Note: the PDK is modified. The flow below ran on IHP SG13G2 with a modified .lib file, in which the cells' delays, pin capacitances and power were randomly rescaled. The results are therefore not those of the original IHP SG13G2. The other PDK files (.lef, .gds, wire RC) are unchanged.

**src/rtl/logic_reduce_pipe.sv**
```systemverilog
// Reduces each accepted vector to AND/OR/XOR/majority and queues the results, tagged, in a small FIFO.
// Optional self-test pattern generator compiled in with LOGIC_REDUCE_SELF_TEST_EN.
module logic_reduce_pipe #(
    parameter int WIDTH = 3,
    parameter int DEPTH = 4
) (
    input  logic                       clk,
    input  logic                       rst,
    input  logic                       in_valid,
    output logic                       in_ready,
    input  logic [WIDTH-1:0]           in_vec,
    output logic                       out_valid,
    input  logic                       out_ready,
    output logic                       out_and,
    output logic                       out_or,
    output logic                       out_xor,
    output logic                       out_maj,
    output logic [7:0]                 out_tag,
    output logic [$clog2(DEPTH):0]     level,
    input  logic                       st_start,
    output logic                       st_busy
);
    localparam int PW = $clog2(DEPTH);
    localparam int LW = PW + 1;

    typedef struct packed {
        logic [7:0] tag;
        logic       r_and;
        logic       r_or;
        logic       r_xor;
        logic       r_maj;
    } res_t;

    res_t             mem_q [DEPTH];
    res_t             mem_d [DEPTH];
    res_t             new_res;
    logic [PW-1:0]    wr_ptr_q, wr_ptr_d, rd_ptr_q, rd_ptr_d;
    logic [LW-1:0]    level_q, level_d;
    logic [7:0]       tag_q, tag_d;
    logic [WIDTH-1:0] push_vec;
    logic [4:0]       pop_cnt;
    logic             full, push_en, pop_en, st_push;

    assign full = (level_q == LW'(DEPTH));

`ifdef LOGIC_REDUCE_SELF_TEST_EN
    typedef enum logic {ST_IDLE, ST_RUN} st_state_t;
    st_state_t        st_state_q, st_state_d;
    logic [WIDTH-1:0] st_cnt_q, st_cnt_d;

    always_comb begin
        st_state_d = st_state_q;
        st_cnt_d   = st_cnt_q;
        st_push    = 1'b0;
        case (st_state_q)
            ST_IDLE: if (st_start) begin
                st_state_d = ST_RUN;
                st_cnt_d   = '0;
            end
            ST_RUN: if (!full) begin
                st_push = 1'b1;
                if (st_cnt_q == {WIDTH{1'b1}}) st_state_d = ST_IDLE;
                else                           st_cnt_d   = st_cnt_q + 1'b1;
            end
            default: st_state_d = ST_IDLE;
        endcase
    end

    always_ff @(posedge clk) begin
        if (rst) begin
            st_state_q <= ST_IDLE;
            st_cnt_q   <= '0;
        end else begin
            st_state_q <= st_state_d;
            st_cnt_q   <= st_cnt_d;
        end
    end

    assign st_busy  = (st_state_q == ST_RUN);
    assign push_vec = st_busy ? st_cnt_q : in_vec;
`else
    logic st_start_unused;
    assign st_start_unused = st_start;
    assign st_push         = 1'b0;
    assign st_busy         = 1'b0;
    assign push_vec        = in_vec;
`endif

    // No pass-through: a full FIFO refuses input even if the head pops this cycle.
    assign in_ready  = !full && !st_busy;
    assign out_valid = (level_q != '0);
    assign push_en   = (in_valid && in_ready) || st_push;
    assign pop_en    = out_valid && out_ready;

    always_comb begin
        pop_cnt = '0;
        for (int i = 0; i < WIDTH; i++) pop_cnt = pop_cnt + 5'(push_vec[i]);
        new_res.tag   = tag_q;
        new_res.r_and = &push_vec;
        new_res.r_or  = |push_vec;
        new_res.r_xor = ^push_vec;
        new_res.r_maj = (pop_cnt > 5'(WIDTH / 2));
    end

    always_comb begin
        for (int i = 0; i < DEPTH; i++) mem_d[i] = mem_q[i];
        wr_ptr_d = wr_ptr_q;
        rd_ptr_d = rd_ptr_q;
        tag_d    = tag_q;
        level_d  = level_q;
        if (push_en) begin
            mem_d[wr_ptr_q] = new_res;
            wr_ptr_d        = wr_ptr_q + 1'b1;
            tag_d           = tag_q + 8'd1;
        end
        if (pop_en) rd_ptr_d = rd_ptr_q + 1'b1;
        case ({push_en, pop_en})
            2'b10:   level_d = level_q + 1'b1;
            2'b01:   level_d = level_q - 1'b1;
            default: level_d = level_q;
        endcase
    end

    always_ff @(posedge clk) begin
        if (rst) begin
            wr_ptr_q <= '0;
            rd_ptr_q <= '0;
            level_q  <= '0;
            tag_q    <= '0;
        end else begin
            wr_ptr_q <= wr_ptr_d;
            rd_ptr_q <= rd_ptr_d;
            level_q  <= level_d;
            tag_q    <= tag_d;
        end
    end

    // Payload storage needs no reset; level gates visibility.
    always_ff @(posedge clk) begin
        for (int i = 0; i < DEPTH; i++) mem_q[i] <= mem_d[i];
    end

    assign out_and = mem_q[rd_ptr_q].r_and;
    assign out_or  = mem_q[rd_ptr_q].r_or;
    assign out_xor = mem_q[rd_ptr_q].r_xor;
    assign out_maj = mem_q[rd_ptr_q].r_maj;
    assign out_tag = mem_q[rd_ptr_q].tag;
    assign level   = level_q;
endmodule
```
**config.mk**
```make
export PLATFORM = ihp-sg13g2
export DESIGN_NAME = logic_reduce_pipe
export DESIGN_NICKNAME = d
export VERILOG_FILES = /design/src/rtl/logic_reduce_pipe.sv
export SDC_FILE = /design/constraint.sdc
export NUM_CORES = 1
export LEC_CHECK = 0
export BUFFER_PORTS_ARGS = -buffer_cell sg13g2_buf_2
export CORE_UTILIZATION = 45
export CTS_CLUSTER_DIAMETER = 50
export DETAILED_ROUTE_END_ITERATION = 12
export HOLD_SLACK_MARGIN = 0.02
export LIB_FILES = /design/modified/sg13g2_stdcell_typ_1p20V_25C.lib
export PLACE_DENSITY_LB_ADDON = 0.1
export SKIP_LAST_GASP = 1
export SYNTH_ARGS = -nofsm -noshare
export SYNTH_HDL_FRONTEND = slang
export SYNTH_SLANG_ARGS = --single-unit
```
**constraint.sdc**
```tcl
create_clock -name clk -period 2.69 [get_ports clk]
set_input_delay 0.538 -clock clk [delete_from_list [all_inputs] [get_ports clk]]
set_output_delay 0.538 -clock clk [all_outputs]
set_load 0.1 [all_outputs]
```
**ihp-sg13g2_excerpts/config.mk**
```make
# Some lines of ihp-sg13g2/config.mk
# The design's config.mk overrides what is set with ?=.
export DONT_USE_CELLS += \
sg13g2_lgcp_1 \
sg13g2_sighold \
sg13g2_slgcp_1 \
sg13g2_dfrbp_2
export CORE_MARGIN ?= 17.5
export PLACE_DENSITY ?= 0.65
export MIN_ROUTING_LAYER    ?= Metal2
export MAX_ROUTING_LAYER    ?= Metal5
```
**ihp-sg13g2_excerpts/tech.lef**
```lef
# Some lines of ihp-sg13g2/lef/sg13g2_tech.lef
LAYER Metal1
  TYPE ROUTING ;
  DIRECTION HORIZONTAL ;
  PITCH 0.42 ;
  WIDTH 0.16 ;
END Metal1
LAYER Metal2
  TYPE ROUTING ;
  DIRECTION VERTICAL ;
  PITCH 0.48 ;
  WIDTH 0.20 ;
END Metal2
LAYER Metal3
  TYPE ROUTING ;
  DIRECTION HORIZONTAL ;
  PITCH 0.42 ;
  WIDTH 0.20 ;
END Metal3
LAYER Metal4
  TYPE ROUTING ;
  DIRECTION VERTICAL ;
  PITCH 0.48 ;
  WIDTH 0.20 ;
END Metal4
LAYER Metal5
  TYPE ROUTING ;
  DIRECTION HORIZONTAL ;
  PITCH 0.42 ;
  WIDTH 0.20 ;
END Metal5
# Some lines of ihp-sg13g2/lef/sg13g2_stdcell.lef
SITE CoreSite
  CLASS CORE ;
  SIZE 0.48 BY 3.78 ;
END CoreSite
```
**ihp-sg13g2_excerpts/setRC.tcl**
```tcl
# Some lines of ihp-sg13g2/setRC.tcl
# kohm/um and pF/um, for estimates until the routed wires are extracted.
set_layer_rc -layer Metal2 -resistance 2.53519E-03 -capacitance 1.69121E-04
set_layer_rc -layer Metal3 -resistance 1.54329E-03 -capacitance 1.82832E-04
set_layer_rc -layer Metal4 -resistance 6.31424E-04 -capacitance 1.66454E-04
set_layer_rc -layer Metal5 -resistance 6.84051E-04 -capacitance 8.57431E-05
set_wire_rc -signal -resistance 2.07259E-03 -capacitance 1.73072E-04
set_wire_rc -clock -resistance 2.48603E-03 -capacitance 1.44812E-04
```
**ihp-sg13g2_excerpts/modified/cells.lib**
```liberty
/* modified .lib (not the original values) */
/* An excerpt, not the whole library; the values are the modified ones that the flow read. Cells:
   for some kinds of gate, the type with the most instances after synthesis of the first run. It
   also covers part of the worst setup path after synthesis of the first run. Delay tables are given
   for some arcs of that path, cut to the rows and columns near its slews and loads. Where several
   tables fit an arc's edges, the slowest sets its delay; tables that set no delay on this path are
   left out. The other tables are samples, cut to their first index points. Other cells, attributes
   and tables are omitted. */
/* /design/modified/sg13g2_stdcell_typ_1p20V_25C.lib (modified) */
library (sg13g2_stdcell_typ_1p20V_25C) {
  delay_model : table_lookup;
  capacitive_load_unit (1,pf);
  leakage_power_unit : "1pW";
  time_unit : "1ns";
  voltage_unit : "1V";
  input_threshold_pct_fall : 50;
  input_threshold_pct_rise : 50;
  nom_voltage : 1.2;
  output_threshold_pct_fall : 50;
  output_threshold_pct_rise : 50;
  slew_lower_threshold_pct_fall : 20;
  slew_lower_threshold_pct_rise : 20;
  slew_upper_threshold_pct_fall : 80;
  slew_upper_threshold_pct_rise : 80;
  power_lut_template (POWER_7x7ds1) {
    variable_1 : input_transition_time;
    variable_2 : total_output_net_capacitance;
  }
  lu_table_template (TIMING_DELAY_7x7ds1) {
    variable_1 : input_net_transition;
    variable_2 : total_output_net_capacitance;
  }
  power_lut_template (passive_POWER_7x1ds1) {
    variable_1 : input_transition_time;
  }
  cell (sg13g2_a21oi_1) {
    area : 9.072;
    cell_leakage_power : 99.595;
    pin (Y) {
      direction : "output";
      function : "!((A1*A2)+B1)";
      timing () {
        related_pin : "A1";
        timing_sense : negative_unate;
        timing_type : combinational;
        cell_rise (TIMING_DELAY_7x7ds1) {
          index_1 ("0.0186, 0.0966");
          index_2 ("0.001, 0.0234");
          values ( \
            "0.0520703, 0.19836", \
            "0.0806391, 0.23439" \
          );
        }
      }
    }
    pin (A1) {
      direction : "input";
      capacitance : 0.00289336;
    }
    pin (A2) {
      direction : "input";
      capacitance : 0.00292751;
    }
    pin (B1) {
      direction : "input";
      capacitance : 0.00276316;
    }
  }
  cell (sg13g2_and3_1) {
    area : 12.7008;
    cell_leakage_power : 104.13;
    pin (X) {
      direction : "output";
      function : "(A*B*C)";
      timing () {
        related_pin : "A";
        timing_sense : positive_unate;
        timing_type : combinational;
        cell_rise (TIMING_DELAY_7x7ds1) {
          index_1 ("0.0186, 0.0966");
          index_2 ("0.001, 0.0234");
          values ( \
            "0.11777, 0.216815", \
            "0.159427, 0.259142" \
          );
        }
      }
    }
    pin (A) {
      direction : "input";
      capacitance : 0.00332179;
    }
    pin (B) {
      direction : "input";
      capacitance : 0.00329388;
    }
    pin (C) {
      direction : "input";
      capacitance : 0.00330445;
    }
  }
  cell (sg13g2_buf_1) {
    area : 7.2576;
    cell_leakage_power : 154.444;
    pin (X) {
      direction : "output";
      function : "A";
      timing () {
        related_pin : "A";
        timing_sense : positive_unate;
        timing_type : combinational;
        cell_rise (TIMING_DELAY_7x7ds1) {
          index_1 ("0.0186, 0.0966, 0.174");
          index_2 ("0.001, 0.0234");
          values ( \
            "0.0591441, 0.137225", \
            "0.0987394, 0.177581", \
            "0.123508, 0.203227" \
          );
        }
      }
    }
    pin (A) {
      direction : "input";
      capacitance : 0.00228602;
    }
  }
  cell (sg13g2_dfrbpq_1) {
    area : 48.9888;
    cell_leakage_power : 520.726;
    pin (Q) {
      direction : "output";
      function : "IQ";
      timing () {
        related_pin : "CLK";
        timing_sense : non_unate;
        timing_type : rising_edge;
        cell_rise (TIMING_DELAY_7x7ds1) {
          index_1 ("0.0186, 0.0966, 0.174");
          index_2 ("0.0648, 0.108, 0.18");
          values ( \
            "0.622973, 0.844125, 1.2126", \
            "0.693095, 0.914394, 1.28311", \
            "0.740318, 0.961549, 1.33011" \
          );
        }
      }
    }
    pin (CLK) {
      direction : "input";
      capacitance : 0.00265889;
      internal_power () {
        rise_power (passive_POWER_7x1ds1) {
          index_1 ("0.0186, 0.0966, 0.174");
          values ( \
            "0.00773276, 0.00746235, 0.00748083" \
          );
        }
      }
    }
    pin (D) {
      direction : "input";
      capacitance : 0.00136284;
    }
    pin (RESET_B) {
      direction : "input";
      capacitance : 0.00488319;
    }
    ff (IQ,IQN) {
      clear : "RESET_B'";
      clocked_on : "CLK";
      next_state : "D";
    }
  }
  cell (sg13g2_inv_1) {
    area : 5.4432;
    cell_leakage_power : 88.2045;
    pin (Y) {
      direction : "output";
      function : "!(A)";
      timing () {
        related_pin : "A";
        timing_sense : negative_unate;
        timing_type : combinational;
        cell_rise (TIMING_DELAY_7x7ds1) {
          index_1 ("0.0186, 0.0966, 0.174");
          index_2 ("0.001, 0.0234, 0.039");
          values ( \
            "0.0275567, 0.113762, 0.171704", \
            "0.0533768, 0.170688, 0.230938", \
            "0.0662755, 0.21578, 0.283058" \
          );
        }
      }
    }
    pin (A) {
      direction : "input";
      capacitance : 0.00309685;
    }
  }
  cell (sg13g2_mux2_1) {
    area : 18.144;
    cell_leakage_power : 374.435;
    pin (X) {
      direction : "output";
      function : "(!S*A0)+(S*A1)";
      timing () {
        related_pin : "A0";
        timing_sense : positive_unate;
        timing_type : combinational;
        cell_rise (TIMING_DELAY_7x7ds1) {
          index_1 ("0.0186, 0.0966, 0.174");
          index_2 ("0.001, 0.0234");
          values ( \
            "0.108867, 0.206182", \
            "0.157805, 0.255578", \
            "0.191107, 0.290111" \
          );
        }
      }
      internal_power () {
        related_pin : "S";
        rise_power (POWER_7x7ds1) {
          index_1 ("0.0186, 0.0966");
          index_2 ("0.001, 0.0234, 0.039");
          values ( \
            "0.00689835, 0.0071876, 0.0072085", \
            "0.00682893, 0.00710351, 0.0071479" \
          );
        }
      }
    }
    pin (A0) {
      direction : "input";
      capacitance : 0.00286397;
    }
    pin (A1) {
      direction : "input";
      capacitance : 0.00297115;
    }
    pin (S) {
      direction : "input";
      capacitance : 0.00520182;
    }
  }
  cell (sg13g2_nand2_1) {
    area : 7.2576;
    cell_leakage_power : 63.3716;
    pin (Y) {
      direction : "output";
      function : "!(A*B)";
    }
    pin (A) {
      direction : "input";
      capacitance : 0.00331882;
    }
    pin (B) {
      direction : "input";
      capacitance : 0.00342484;
    }
  }
  cell (sg13g2_nand3_1) {
    area : 9.072;
    pin (Y) {
      direction : "output";
      function : "!(A*B*C)";
      timing () {
        related_pin : "C";
        timing_sense : negative_unate;
        timing_type : combinational;
        cell_fall (TIMING_DELAY_7x7ds1) {
          index_1 ("0.6408, 1.263, 2.5074");
          index_2 ("0.001, 0.0234, 0.039");
          values ( \
            "0.219832, 0.529629, 0.689873", \
            "0.273297, 0.694551, 0.888489", \
            "0.356003, 0.930155, 1.19075" \
          );
        }
      }
    }
    pin (A) {
      direction : "input";
      capacitance : 0.00331174;
    }
    pin (B) {
      direction : "input";
      capacitance : 0.00346091;
    }
    pin (C) {
      direction : "input";
      capacitance : 0.00342605;
    }
  }
  cell (sg13g2_nor2_1) {
    area : 7.2576;
    cell_leakage_power : 85.4112;
    pin (Y) {
      direction : "output";
      function : "!(A+B)";
      timing () {
        related_pin : "B";
        timing_sense : negative_unate;
        timing_type : combinational;
        cell_rise (TIMING_DELAY_7x7ds1) {
          index_1 ("0.0186, 0.0966");
          index_2 ("0.001, 0.0234, 0.039");
          values ( \
            "0.0393425, 0.186351, 0.286354", \
            "0.0647333, 0.225539, 0.325653" \
          );
        }
      }
      internal_power () {
        related_pin : "B";
        rise_power (POWER_7x7ds1) {
          index_1 ("0.0186, 0.0966");
          index_2 ("0.001, 0.0234");
          values ( \
            "0.0013741, 0.00163111", \
            "0.00132278, 0.0014753" \
          );
        }
      }
    }
    pin (A) {
      direction : "input";
      capacitance : 0.00431777;
    }
    pin (B) {
      direction : "input";
      capacitance : 0.00414507;
    }
  }
  cell (sg13g2_o21ai_1) {
    area : 9.072;
    cell_leakage_power : 120.308;
    pin (Y) {
      direction : "output";
      function : "!((A1+A2)*B1)";
      timing () {
        related_pin : "A1";
        timing_sense : negative_unate;
        timing_type : combinational;
        cell_rise (TIMING_DELAY_7x7ds1) {
          index_1 ("0.0186, 0.0966");
          index_2 ("0.001, 0.0234, 0.039");
          values ( \
            "0.0775361, 0.259407, 0.383941", \
            "0.110604, 0.296997, 0.42186" \
          );
        }
      }
    }
    pin (A1) {
      direction : "input";
      capacitance : 0.00374242;
    }
    pin (A2) {
      direction : "input";
      capacitance : 0.00370807;
    }
    pin (B1) {
      direction : "input";
      capacitance : 0.00356269;
    }
  }
  cell (sg13g2_or3_1) {
    area : 12.7008;
    cell_leakage_power : 148.746;
    pin (X) {
      direction : "output";
      function : "(A+B+C)";
      timing () {
        related_pin : "B";
        timing_sense : positive_unate;
        timing_type : combinational;
        cell_rise (TIMING_DELAY_7x7ds1) {
          index_1 ("0.3294, 0.6408, 1.263");
          index_2 ("0.0648, 0.108, 0.18");
          values ( \
            "0.60869, 0.817099, 1.16338", \
            "0.709791, 0.917361, 1.2627", \
            "0.854429, 1.06197, 1.40499" \
          );
        }
      }
    }
    pin (A) {
      direction : "input";
      capacitance : 0.00246452;
    }
    pin (B) {
      direction : "input";
      capacitance : 0.00240125;
    }
    pin (C) {
      direction : "input";
      capacitance : 0.00228293;
    }
  }
  cell (sg13g2_tiehi) {
    area : 7.2576;
    cell_leakage_power : 88.8411;
    pin (L_HI) {
      direction : "output";
      function : "1";
    }
  }
  cell (sg13g2_xnor2_1) {
    area : 14.5152;
    cell_leakage_power : 218.139;
    pin (Y) {
      direction : "output";
      function : "!(A^B)";
    }
    pin (A) {
      direction : "input";
      capacitance : 0.00528448;
    }
    pin (B) {
      direction : "input";
      capacitance : 0.00478301;
    }
  }
  cell (sg13g2_xor2_1) {
    area : 14.5152;
    pin (X) {
      direction : "output";
      function : "(A^B)";
      timing () {
        related_pin : "B";
        timing_sense : positive_unate;
        timing_type : combinational;
        when : "!A";
        cell_fall (TIMING_DELAY_7x7ds1) {
          index_1 ("0.0966, 0.174, 0.3294");
          index_2 ("0.001, 0.0234");
          values ( \
            "0.1133, 0.176279", \
            "0.134767, 0.199332", \
            "0.165203, 0.232918" \
          );
        }
      }
    }
    pin (A) {
      direction : "input";
      capacitance : 0.00540055;
    }
    pin (B) {
      direction : "input";
      capacitance : 0.00482747;
    }
  }
}
```
Results with the modified .lib:
* Cells and area after synthesis of the first run, for the excerpt's cell types
** Instances and area
- dfrbpq_1 :: count 65, area 3184.3 um^2
- mux2_1 :: count 51, area 925.3 um^2
- nor2_1 :: count 13, area 94.3 um^2
- a21oi_1 :: count 10, area 90.7 um^2
- buf_1 :: count 8, area 58.1 um^2
- inv_1 :: count 7, area 38.1 um^2
- nand2_1 :: count 6, area 43.5 um^2
- xnor2_1 :: count 5, area 72.6 um^2
- nand3_1 :: count 5, area 45.4 um^2
- o21ai_1 :: count 4, area 36.3 um^2
- xor2_1 :: count 3, area 43.5 um^2
- and3_1 :: count 2, area 25.4 um^2
- or3_1 :: count 1, area 12.7 um^2
- tiehi :: count 1, area 7.3 um^2
- other types (15) :: count 42, area 776.5 um^2
- total :: count 223, area 5454.0 um^2

* Slew, load and delay along the worst setup path after synthesis of the first run
Ideal clock, no wire load.
** Launch
- Path kind :: register to register
- Clock arrival at the launching flip-flop :: 0.0000 ns
** Arc by arc
- dfrbpq_1 :: timing arc CLK to Q, edge in and out rise to rise, input transition 0.0000 ns, output load 0.1301 pF, arc delay 0.9404 ns, output arrival 0.9404 ns
- or3_1 :: timing arc B to X, edge in and out rise to rise, input transition 0.9826 ns, output load 0.1108 pF, arc delay 1.0101 ns, output arrival 1.9505 ns
- nand3_1 :: timing arc C to Y, edge in and out rise to fall, input transition 0.7928 ns, output load 0.0048 pF, arc delay 0.2893 ns, output arrival 2.2398 ns
- xor2_1 :: timing arc B to X, edge in and out fall to fall, input transition 0.2016 ns, output load 0.0040 pF, arc delay 0.1490 ns, output arrival 2.3888 ns
- nor2_1 :: timing arc B to Y, edge in and out fall to rise, input transition 0.0763 ns, output load 0.0027 pF, arc delay 0.0701 ns, output arrival 2.4589 ns
** End of the path
- Arrival :: 2.4589 ns
- Data required time :: 2.4500 ns
- Slack :: -0.0090 ns

Results with the modified .lib:
==> metrics.txt, run 1 <==
run status finished, violations left; failing checks fanout limit; Worst Tran Pin Value around 0.43 ns; Initial Util 47.1%; RR Startpoint level[1]; largest area contributor in the netlist dfrbpq_1; Vias approximately 1800; wirelength, routed between 7 and 8 mm; kind of critical path flop to output port; RSZ-0062 raised after global routing no; ANT nets after route 0; GRT Overall Usage ~5.6%; cts hold-fix bufs 0; total power just under 0.002 W; Peak supply drop ~3.6 mV; CTS tree built; Final setup viols 0; top cell type's share of synthesized area 58.4%; Yosys reg bits 65; Post-Syn Area between 5000 and 6000 µm²; Post-CTS Setup Inserts 0; pre-CTS setup slack 0.581 ns; DR WL Metal3 approximately 3.6 mm; post-CTS sizing 0; Metal2 WL around 4.2 mm; critical path depth 3; slowest stage cell on the critical path dfrbpq_1; leading cell types in the layout, fill and taps excluded dfrbpq_1, tiehi, mux2_1, buf_2, buf_8; Slowest Stage Delay on Critical Path ~0.60 ns; Worst Hold End tag_q[4]; die span in x ~150 µm; DP HPWL about 5.7 mm; Vias/cell around 5.3; Slew headroom 82.8%; FP Rows 28; Layout Utilization a little under three fifths; hold path cells 2; HP Class input port to flop; Root Driver buf_4; drt pass-1 iters 4; max-fanout violation count 1; Fin Hold WS roughly 0.38 ns; top post-synthesis cells by area dfrbpq_1, mux2_1, mux4_1; Worst Slack Setup Final ~0.15 ns; clk sinks between 60 and 70; Metal4 routed WL about 33 µm; multi-input logic area ~2100 µm²; Total Nets Final ~340; Tmin final between 2 and 3 ns; io pins 26; RePlAce Congestion approximately 0.47; first-pass GRT wire length about 13 mm; vias in the first global route 1983; r2r worst-path depth 5; f_max just under 0.4 GHz; Syn Area/Cell 24.5 µm²; Clock Skew ~0.015 ns; period utilization approximately 94%; Die Y about 150 µm; CP Capture Type output port; Area growth syn-to-layout 22.1%; TritonCTS buffer count 17; Slew Limit Fails 0; Distinct cells, synth 29; r2r endpoint mem_q[2][8]; final hold violations 0; clk slew on worst S/H paths around 0.040 ns; initial DRC count 84; average wire per standard cell between 20 and 25 µm; worst endpoint required time between 2 and 2.5 ns; critical path buffer and inverter count 2; ratio of cells with drive above 1 in the final layout 17.8%; largest net degree at the start of global routing 17; Critical Path Source Type flop; register area roughly 3200 µm²; Die ar. 21100 µm²; CP cell instances buf_4 -> mux4_1 -> buf_2; H-tree Lvls 4; Port Buffers 23; setup TNS 0 ns; sequential-to-total area share from yosys stat between 50% and 60%; Worst EP arrival ~2.0 ns; Post-Synthesis Cells 223; register-to-register setup slack between 0.6 and 0.7 ns; crit path max fanout 8; hold_sp rst; Max Buffers Root-to-Sink 2; Fillers approximately 600; Tap Cells 0; Synthesis Warnings 1; Leak Pwr ~500 nW; Residual DRC 0; pwr dens around 300 nW/µm²; core area roughly 12000 µm²; Remaining Overflow, GRT 0; CP delay by family, top buffers and inverters; MaxCap Viol Count 0; initial antenna violation count 0; ANT cells 0; worst skew pair latency 0.42 ns
==> worst max path at each step <==
stage / startpoint / to / slack [ns]
final: flop / out_tag[4] / 0.15
after global routing: flop / out_tag[1] / 0.01
after CTS: flop / out_tag[4] / 0.12
after detailed placement: flop / out_tag[1] / 0.58
after global placement: flop / out_tag[1] / 0.58
after floorplan: level[0] / flop / 0.23
==> metal layers <==
layer   vias to the layer above  share of wire (%)  global-route usage [%]
Metal1                     1027                  -                       -
Metal2                      775                 53                    13.3
Metal3                        7                 46                    9.38
Metal4                        0               0.42                       0
Metal5                        -                  0                       0
==> cell usage after synthesis (all sizes together) <==
cell	count
nor3	1
tiehi	1
nand4	3
buf	15
inv	7
xnor2	5
or3	1
o21ai	4
and2	1
nor4	1
nor2	14
tielo	1
mux4	12
a21o	2
nand2	6
a22oi	1
a21oi	11
dfrbpq	65
nand3	5
mux2	51
nand3b	4
nor2b	6
xor2	3
and3	2
nand2b	1
==> cell families (layout without fill, tap and decap cells) <==
logic type,count (synthesis),count (layout),synth area share (%)
flops,65,65,58.4
mux,63,63,25.3
simple gates,45,45,7.49
buf+inv,22,78,3.13
compound gates,18,18,3.26
xor+xnor,8,8,2.13
other cells,2,66,0.266
==> area by class of cell <==
| type | instances | area share [%] |
|---|---|---|
| sequential | 65 | 47.8 |
| multi-input combinational | 134 | 31.3 |
| clock buffer | 32 | 7.93 |
| tie | 66 | 7.20 |
| timing repair buffer | 39 | 5.12 |
| inverter | 7 | 0.572 |
==> state kept, by name, indices dropped and copies added (netlist names), named ones only <==
signal	count
tag_q	8
rd_ptr_q	2
mem_q	48
wr_ptr_q	2
level	3
==> power by group <==
part	internal, W	switching, W
logic	0.0000932	0.000154
clock network	0.000424	0.000276
registers	0.00100	0.0000382
total	0.00152	0.000469
==> per-stage QoR <==
| step | area (µm²) | instances |
|---|---|---|
| 2_1_floorplan | 5920 | 287 |
| 3_3_place_gp | 6130 | 311 |
| 3_5_place_dp | 6130 | 311 |
| 4_1_cts | 6660 | 343 |
| 5_1_grt | 6660 | 343 |
| 6_report | 6660 | 343 |
(Power assumes the default switching activity.)
==> run 2: changes to the inputs <==
Settings changed: ABC_AREA set to 1.
Results with the modified .lib:
==> run 2 against run 1 <==
  * The run still ends with fanout limit unresolved
  * Final cell count is 33% higher
  * Global-route usage is 0.46 points higher
  * Cell area is 0.41% lower
  * Worst setup slack better by 0.037 ns
  * Via count is 30% higher
  * Clock power hardly changed
  * Count of clock-buffer cells in the layout stayed put
  * Clock skew is 0.011 ns lower
  * Synthesized cell count is 49% higher
==> metrics.txt, run 2 <==
ratio of cells with drive above 1 in the final layout 14.2% (-3.6 points); top cell type's share of synthesized area 58.4% (about the same); Synthesis Warnings 1 (unchanged); period utilization 92.9% (-1.4 points); Remaining Overflow, GRT 0 (unchanged); Residual DRC 0 (unchanged); hold path cells 2 (unchanged); final hold violations 0 (unchanged); total power 0.00322 W (+62%); first-pass GRT wire length 14.2 mm (+12%); max reg flops 48 (unchanged); HP Class input port to flop; wirelength, routed 8.51 mm (+8.6%); initial antenna violation count 0 (unchanged); Commonest cells post-synth a21oi_1, nor2_1, dfrbpq_1; run status finished, violations left; FP Rows 28 (unchanged); Worst EP arrival 1.96 ns (-0.04 ns); Leak Pwr 484 nW (-3.5%); Critical Path Source Type flop; mux cell area share after synthesis 0% (-25 points); H-tree Lvls 4 (unchanged); io pins 26 (unchanged); max-fanout violation count 1 (unchanged); largest net degree at the start of global routing 17 (unchanged); Post-Syn Area 5450 µm² (unchanged); f_max 0.400 GHz (+1.5%); Worst Tran Pin Value 0.365 ns (-0.0670 ns); count leader, synth a21oi_1; Initial Util 47.1% (unchanged); crit path max fanout 7 (-1); Max Buffers Root-to-Sink 2 (unchanged); CP Capture Type output port; Post-DP Area 6090 µm² (-0.56%); Fin Hold WS 0.340 ns (-0.0410 ns); Distinct cells, synth 23 (-21%); Post-CTS Setup Inserts 0 (unchanged); Vias 2345 (+30%); Vias/cell 5.13 (-2.7%); sequential-to-total area share from yosys stat 58.4% (about the same); ANT nets after route 0 (unchanged); top_reg_cell synth dfrbpq_1; clk slew on worst S/H paths 0.04 ns (about the same); Peak supply drop 3.19 mV (-10%); Root Driver buf_4; initial DRC count 158 (+88%); final non-filler cell total 457 (+33%); largest family of logic cells by synthesized area simple AND/OR/NAND/NOR gates; Syn Area/Cell 16.4 µm² (-33%); Clock Skew 0.00448 ns (-0.0108 ns); Slew headroom 85.5% (+2.7 points); Die Y 145 µm (unchanged); Total Nets Final 452 (+34%); setup TNS 0 ns (unchanged); worst skew pair latency 0.41 ns (about the same); leading cell types in the layout, fill and taps excluded a21oi_1, nor2_1, dfrbpq_1, tiehi, buf_2; kind of critical path flop to output port; Area growth syn-to-layout 21.6%; ANT cells 0 (unchanged); core area 11600 µm² (unchanged); Slew Limit Fails 0 (unchanged); top post-synthesis cells by area dfrbpq_1, a21oi_1, nor2_1; TritonCTS buffer count 17 (unchanged); dpl cells 425 (+37%); GRT Overall Usage 6.02% (+0.46 points); failing checks fanout limit; CTS tree built; MaxCap Viol Count 0 (unchanged); average wire per standard cell 18.6 µm (-18%); post-synthesis simple-gate area fraction 18.2% (+11 points); RePlAce Congestion 0.496 (+5.2%); XOR/XNOR Fraction of Synth Area 1.06% (-1.1 points); Die ar. 21100 µm² (unchanged); Final setup viols 0 (unchanged); Port Buffers 23 (unchanged); Compound-Gate Fraction of Synth Area 16.1% (+13 points); Tmin final 2.50 ns (-0.0374 ns); Final Instance Area 6630 µm² (-0.41%); drt pass-1 iters 4 (unchanged); pwr dens 485 nW/µm² (+62%); RSZ-0062 raised after global routing no; Post-Synthesis Cells 333 (+49%); commonest non-fill, non-tap cell in the layout a21oi_1; r2r worst-path depth 7 (+2); vias in the first global route 2456 (+24%); Yosys reg bits 65 (unchanged); largest area contributor in the netlist dfrbpq_1; clk sinks 65 (unchanged); die span in x 145 µm (unchanged); worst endpoint required time 2.15 ns (about the same); Reg with most FFs mem_q; DP HPWL 6.38 mm (+12%); Tap Cells 0 (unchanged)
-- run 2: cell types whose count changed in the layout (fill, tap and decap cells not counted), sizes merged, moves of 6 or more --
cell / change
mux2: -51
inv: +16
nand2: +31
a22oi: +11
a21oi: +68
nor2: +61
nor3: +12
mux4: -12
buf: +6
-- run 2: critical path, cell delays in order (launching register included) --
cell	delay, ns
dfrbpq_1	0.45
inv_1	0.13
buf_1	0.23
buf_1	0.22
nand2_1	0.11
a22oi_1	0.13
buf_2	0.29
-- run 2: worst paths after layout --
kind	from	to	slack, ns
max	flop	out_tag[4]	0.19
max reg2reg	level[0]	mem_q[3][6]	0.70
min	rst	level[2]	0.34
min reg2reg	tag_q[5]	tag_q[5]	0.50
-- run 2: final cells by class --
class	count	area (µm²)
multi-input cells	226	1930
clock buffers	32	528
repair buffers	45	374
fillers	659	4950
flip-flops and latches	65	3180
inverters	23	132
tie cells	66	479
-- run 2: power by group --
part / internal (W) / switching [W] / total, W
Sequential: 0.00126 / 0.000155 / 0.00141
Clock: 0.000423 / 0.000277 / 0.000701
Combinational: 0.000222 / 0.000881 / 0.00110
Total: 0.00190 / 0.00131 / 0.00322
-- run 2: through the flow --
step	util [%]	setup slack [ns]
finish	57.2	0.192
global route	57.2	0.00141
CTS	57.2	0.0703
detailed placement	52.6	0.533
global placement	52.6	0.522
floorplan	-	0.139
-- run 2: routing by layer --
layer	routed length [µm]	GRT usage, %	vias up
Metal5	0	0	-
Metal4	179	0.282	0
Metal3	3720	9.86	26
Metal2	4610	14.5	1002
Metal1	-	-	1317
-- run 2: what timing repair did --
action | in CTS | in global routing
hold buffers | 0 | 0
gates resized for setup | 0 | 2
setup endpoints to repair | 0 | 6
-- run 2: cells by family after synthesis --
kind of cell | count (synthesis)
flops | 65
simple gates | 128
buf+inv | 40
compound gates | 94
other cells | 2
xor+xnor | 4
==> run 3: changes to the inputs <==
Settings changed: CAP_MARGIN set to 20, CORE_MARGIN set to 30, RECOVER_POWER set to 100.
Results with the modified .lib:
==> run 3 against run 2 <==
  * Critical path depth fell by 1
  * Clock skew is 0.0025 ns higher
  * Largest cell class unchanged
  * Via count up 3.1%
  * Worst setup slack better by 0.079 ns
  * The run still ends with fanout limit unresolved
  * Register-to-register slack lost 0.42 ns
  * Combinational power hardly changed
  * Critical endpoint is now out_tag[6]
  * Global-route usage decreased by 1.4 points
  * Count of clock-buffer cells in the layout unchanged
  * Clock power hardly changed
  * Utilization is 2.5 points lower
  * Hold slack better by 0.028 ns
  * Cell area shrank 0.88%
==> metrics.txt, run 3 (synthesized netlist as in run 2, its figures left out) <==
run status finished, violations left; failing checks fanout limit; final non-filler cell total 457 (unchanged); period utilization 89.9% (-2.9 points); H-tree Lvls 4 (unchanged); Remaining Overflow, GRT 0 (unchanged); core area 12000 µm² (+3.6%); vias in the first global route 2534 (+3.2%); Reg with most FFs mem_q; Max Buffers Root-to-Sink 2 (unchanged); Critical Path Source Type flop; Area growth syn-to-layout 20.5%; Residual DRC 0 (unchanged); TritonCTS buffer count 17 (unchanged); CP cell instances inv_2 -> buf_1 -> nand2_1 -> a22oi_1 -> buf_2; setup TNS 0 ns (unchanged); Root Driver buf_4; dpl cells 425 (unchanged); pwr dens 489 nW/µm² (+0.79%); first-pass GRT wire length 14.9 mm (+5.6%); CP Capture Type output port; GRT Overall Usage 4.61% (-1.4 points); Tmin final 2.42 ns (-0.0793 ns); worst skew pair latency 0.41 ns (about the same); critical path buffer and inverter count 3 (-1); Clock Skew 0.00701 ns (+0.00253 ns); Slew Limit Fails 0 (unchanged); clk slew on worst S/H paths 0.04 ns (about the same); r2r worst-path depth 7 (unchanged); max-fanout violation count 1 (unchanged); ANT nets after route 0 (unchanged); Slowest Stage Delay on Critical Path 0.44 ns (about the same); Die ar. 28900 µm² (+37%); ANT cells 0 (unchanged); final hold violations 0 (unchanged); ratio of cells with drive above 1 in the final layout 10.7% (-3.5 points); DP HPWL 7.01 mm (+9.9%); Fillers 682 (+3.5%); FP Rows 29 (+3.6%); RePlAce Congestion 0.484 (-2.3%); Vias 2417 (+3.1%); kind of critical path flop to output port; Fin Hold WS 0.368 ns (+0.0280 ns); critical path depth 5 (-1); Worst Tran Pin Value 0.517 ns (+0.153 ns); average wire per standard cell 20.1 µm (+8.0%); Initial Util 45.5% (-1.6 points); Port Buffers 23 (unchanged); commonest non-fill, non-tap cell in the layout a21oi_1; RSZ-0062 raised after global routing no; Final setup viols 0 (unchanged); hold path cells 2 (unchanged); cts hold-fix bufs 0 (unchanged); initial antenna violation count 0 (unchanged); max reg flops 48 (unchanged); Total Nets Final 452 (unchanged); die span in x 170 µm (+17%); CP delay by family, top buffers and inverters; largest net degree at the start of global routing 17 (unchanged); MaxCap Viol Count 0 (unchanged); Slew headroom 79.4% (-6.1 points); CTS tree built; initial DRC count 104 (-34%); Leak Pwr 532 nW (+9.9%); crit path max fanout 8 (+1); wirelength, routed 9.19 mm (+8.0%); io pins 26 (unchanged); clk sinks 65 (unchanged); leading cell types in the layout, fill and taps excluded a21oi_1, nor2_1, dfrbpq_1, tiehi, nand2_1; f_max 0.413 GHz (+3.3%); Tap Cells 0 (unchanged); worst endpoint required time 2.15 ns (about the same); slowest stage cell on the critical path dfrbpq_1; HP Class input port to flop; drt pass-1 iters 4 (unchanged); Peak supply drop 5.66 mV (+77%); total power 0.00321 W (about the same); Vias/cell 5.29 (+3.1%); Die Y 170 µm (+17%); Worst EP arrival 1.88 ns (-0.08 ns)
==> run 3: area by class of cell <==
cell class	count	area (µm²)	area share [%]
Clock buffer	32	528	8.03
Timing Repair Buffer	45	352	5.36
Multi-Input combinational cell	226	1900	28.9
Sequential cell	65	3180	48.5
Inverter	23	127	1.93
Tie cell	66	479	7.29
==> run 3: worst register-to-register path: cells and delay by family (launching register included) <==
kind            cells  stage delay (ns)
compound gates      2             0.43
buf+inv             2             0.70
simple gates        3             0.58
flops               1             0.44
==> run 3: path summary, 6_finish.rpt <==
kind / start / end / slack [ns]
hold / removal: rst / level[0] / 0.37
setup reg to reg: level[0] / mem_q[2][11] / 0.28
hold reg to reg: tag_q[5] / tag_q[5] / 0.50
setup / recovery: flop / out_tag[6] / 0.27
==> run 3: report_power, final <==
part,total (W),switching [W],internal (W)
Clock,0.000704,0.000280,0.000423
Combinational,0.00110,0.000894,0.000205
Sequential,0.00141,0.000154,0.00126
Total,0.00321,0.00133,0.00188
==> run 3: stage by stage <==
stage / util, % / setup WS [ns] / area [µm²]
CTS: 55.2 / 0.154 / 6620
finish: 54.8 / 0.271 / 6570
global route: 54.8 / 0.0797 / 6570
global placement: 50.8 / 0.596 / 6090
floorplan: - / 0.139 / 5920
detailed placement: 50.8 / 0.611 / 6090
==> run 3: what timing repair did <==
| action | 4_1_cts | 5_1_grt |
|---|---|---|
| resized for setup | 0 | 1 |
| endpoints found under the hold margin | 0 | 0 |
| setup endpoints to repair | 0 | 1 |
| setup buffers | 0 | 0 |
==> run 3: routing by layer <==
layer,routed length [µm],GRT usage (%),share of wire (%),vias up
Metal1,-,-,-,1323
Metal2,4960,11.3,54,1075
Metal3,4110,7.56,45,17
Metal4,96,0,1.0,2
Metal5,26,0,0.28,-
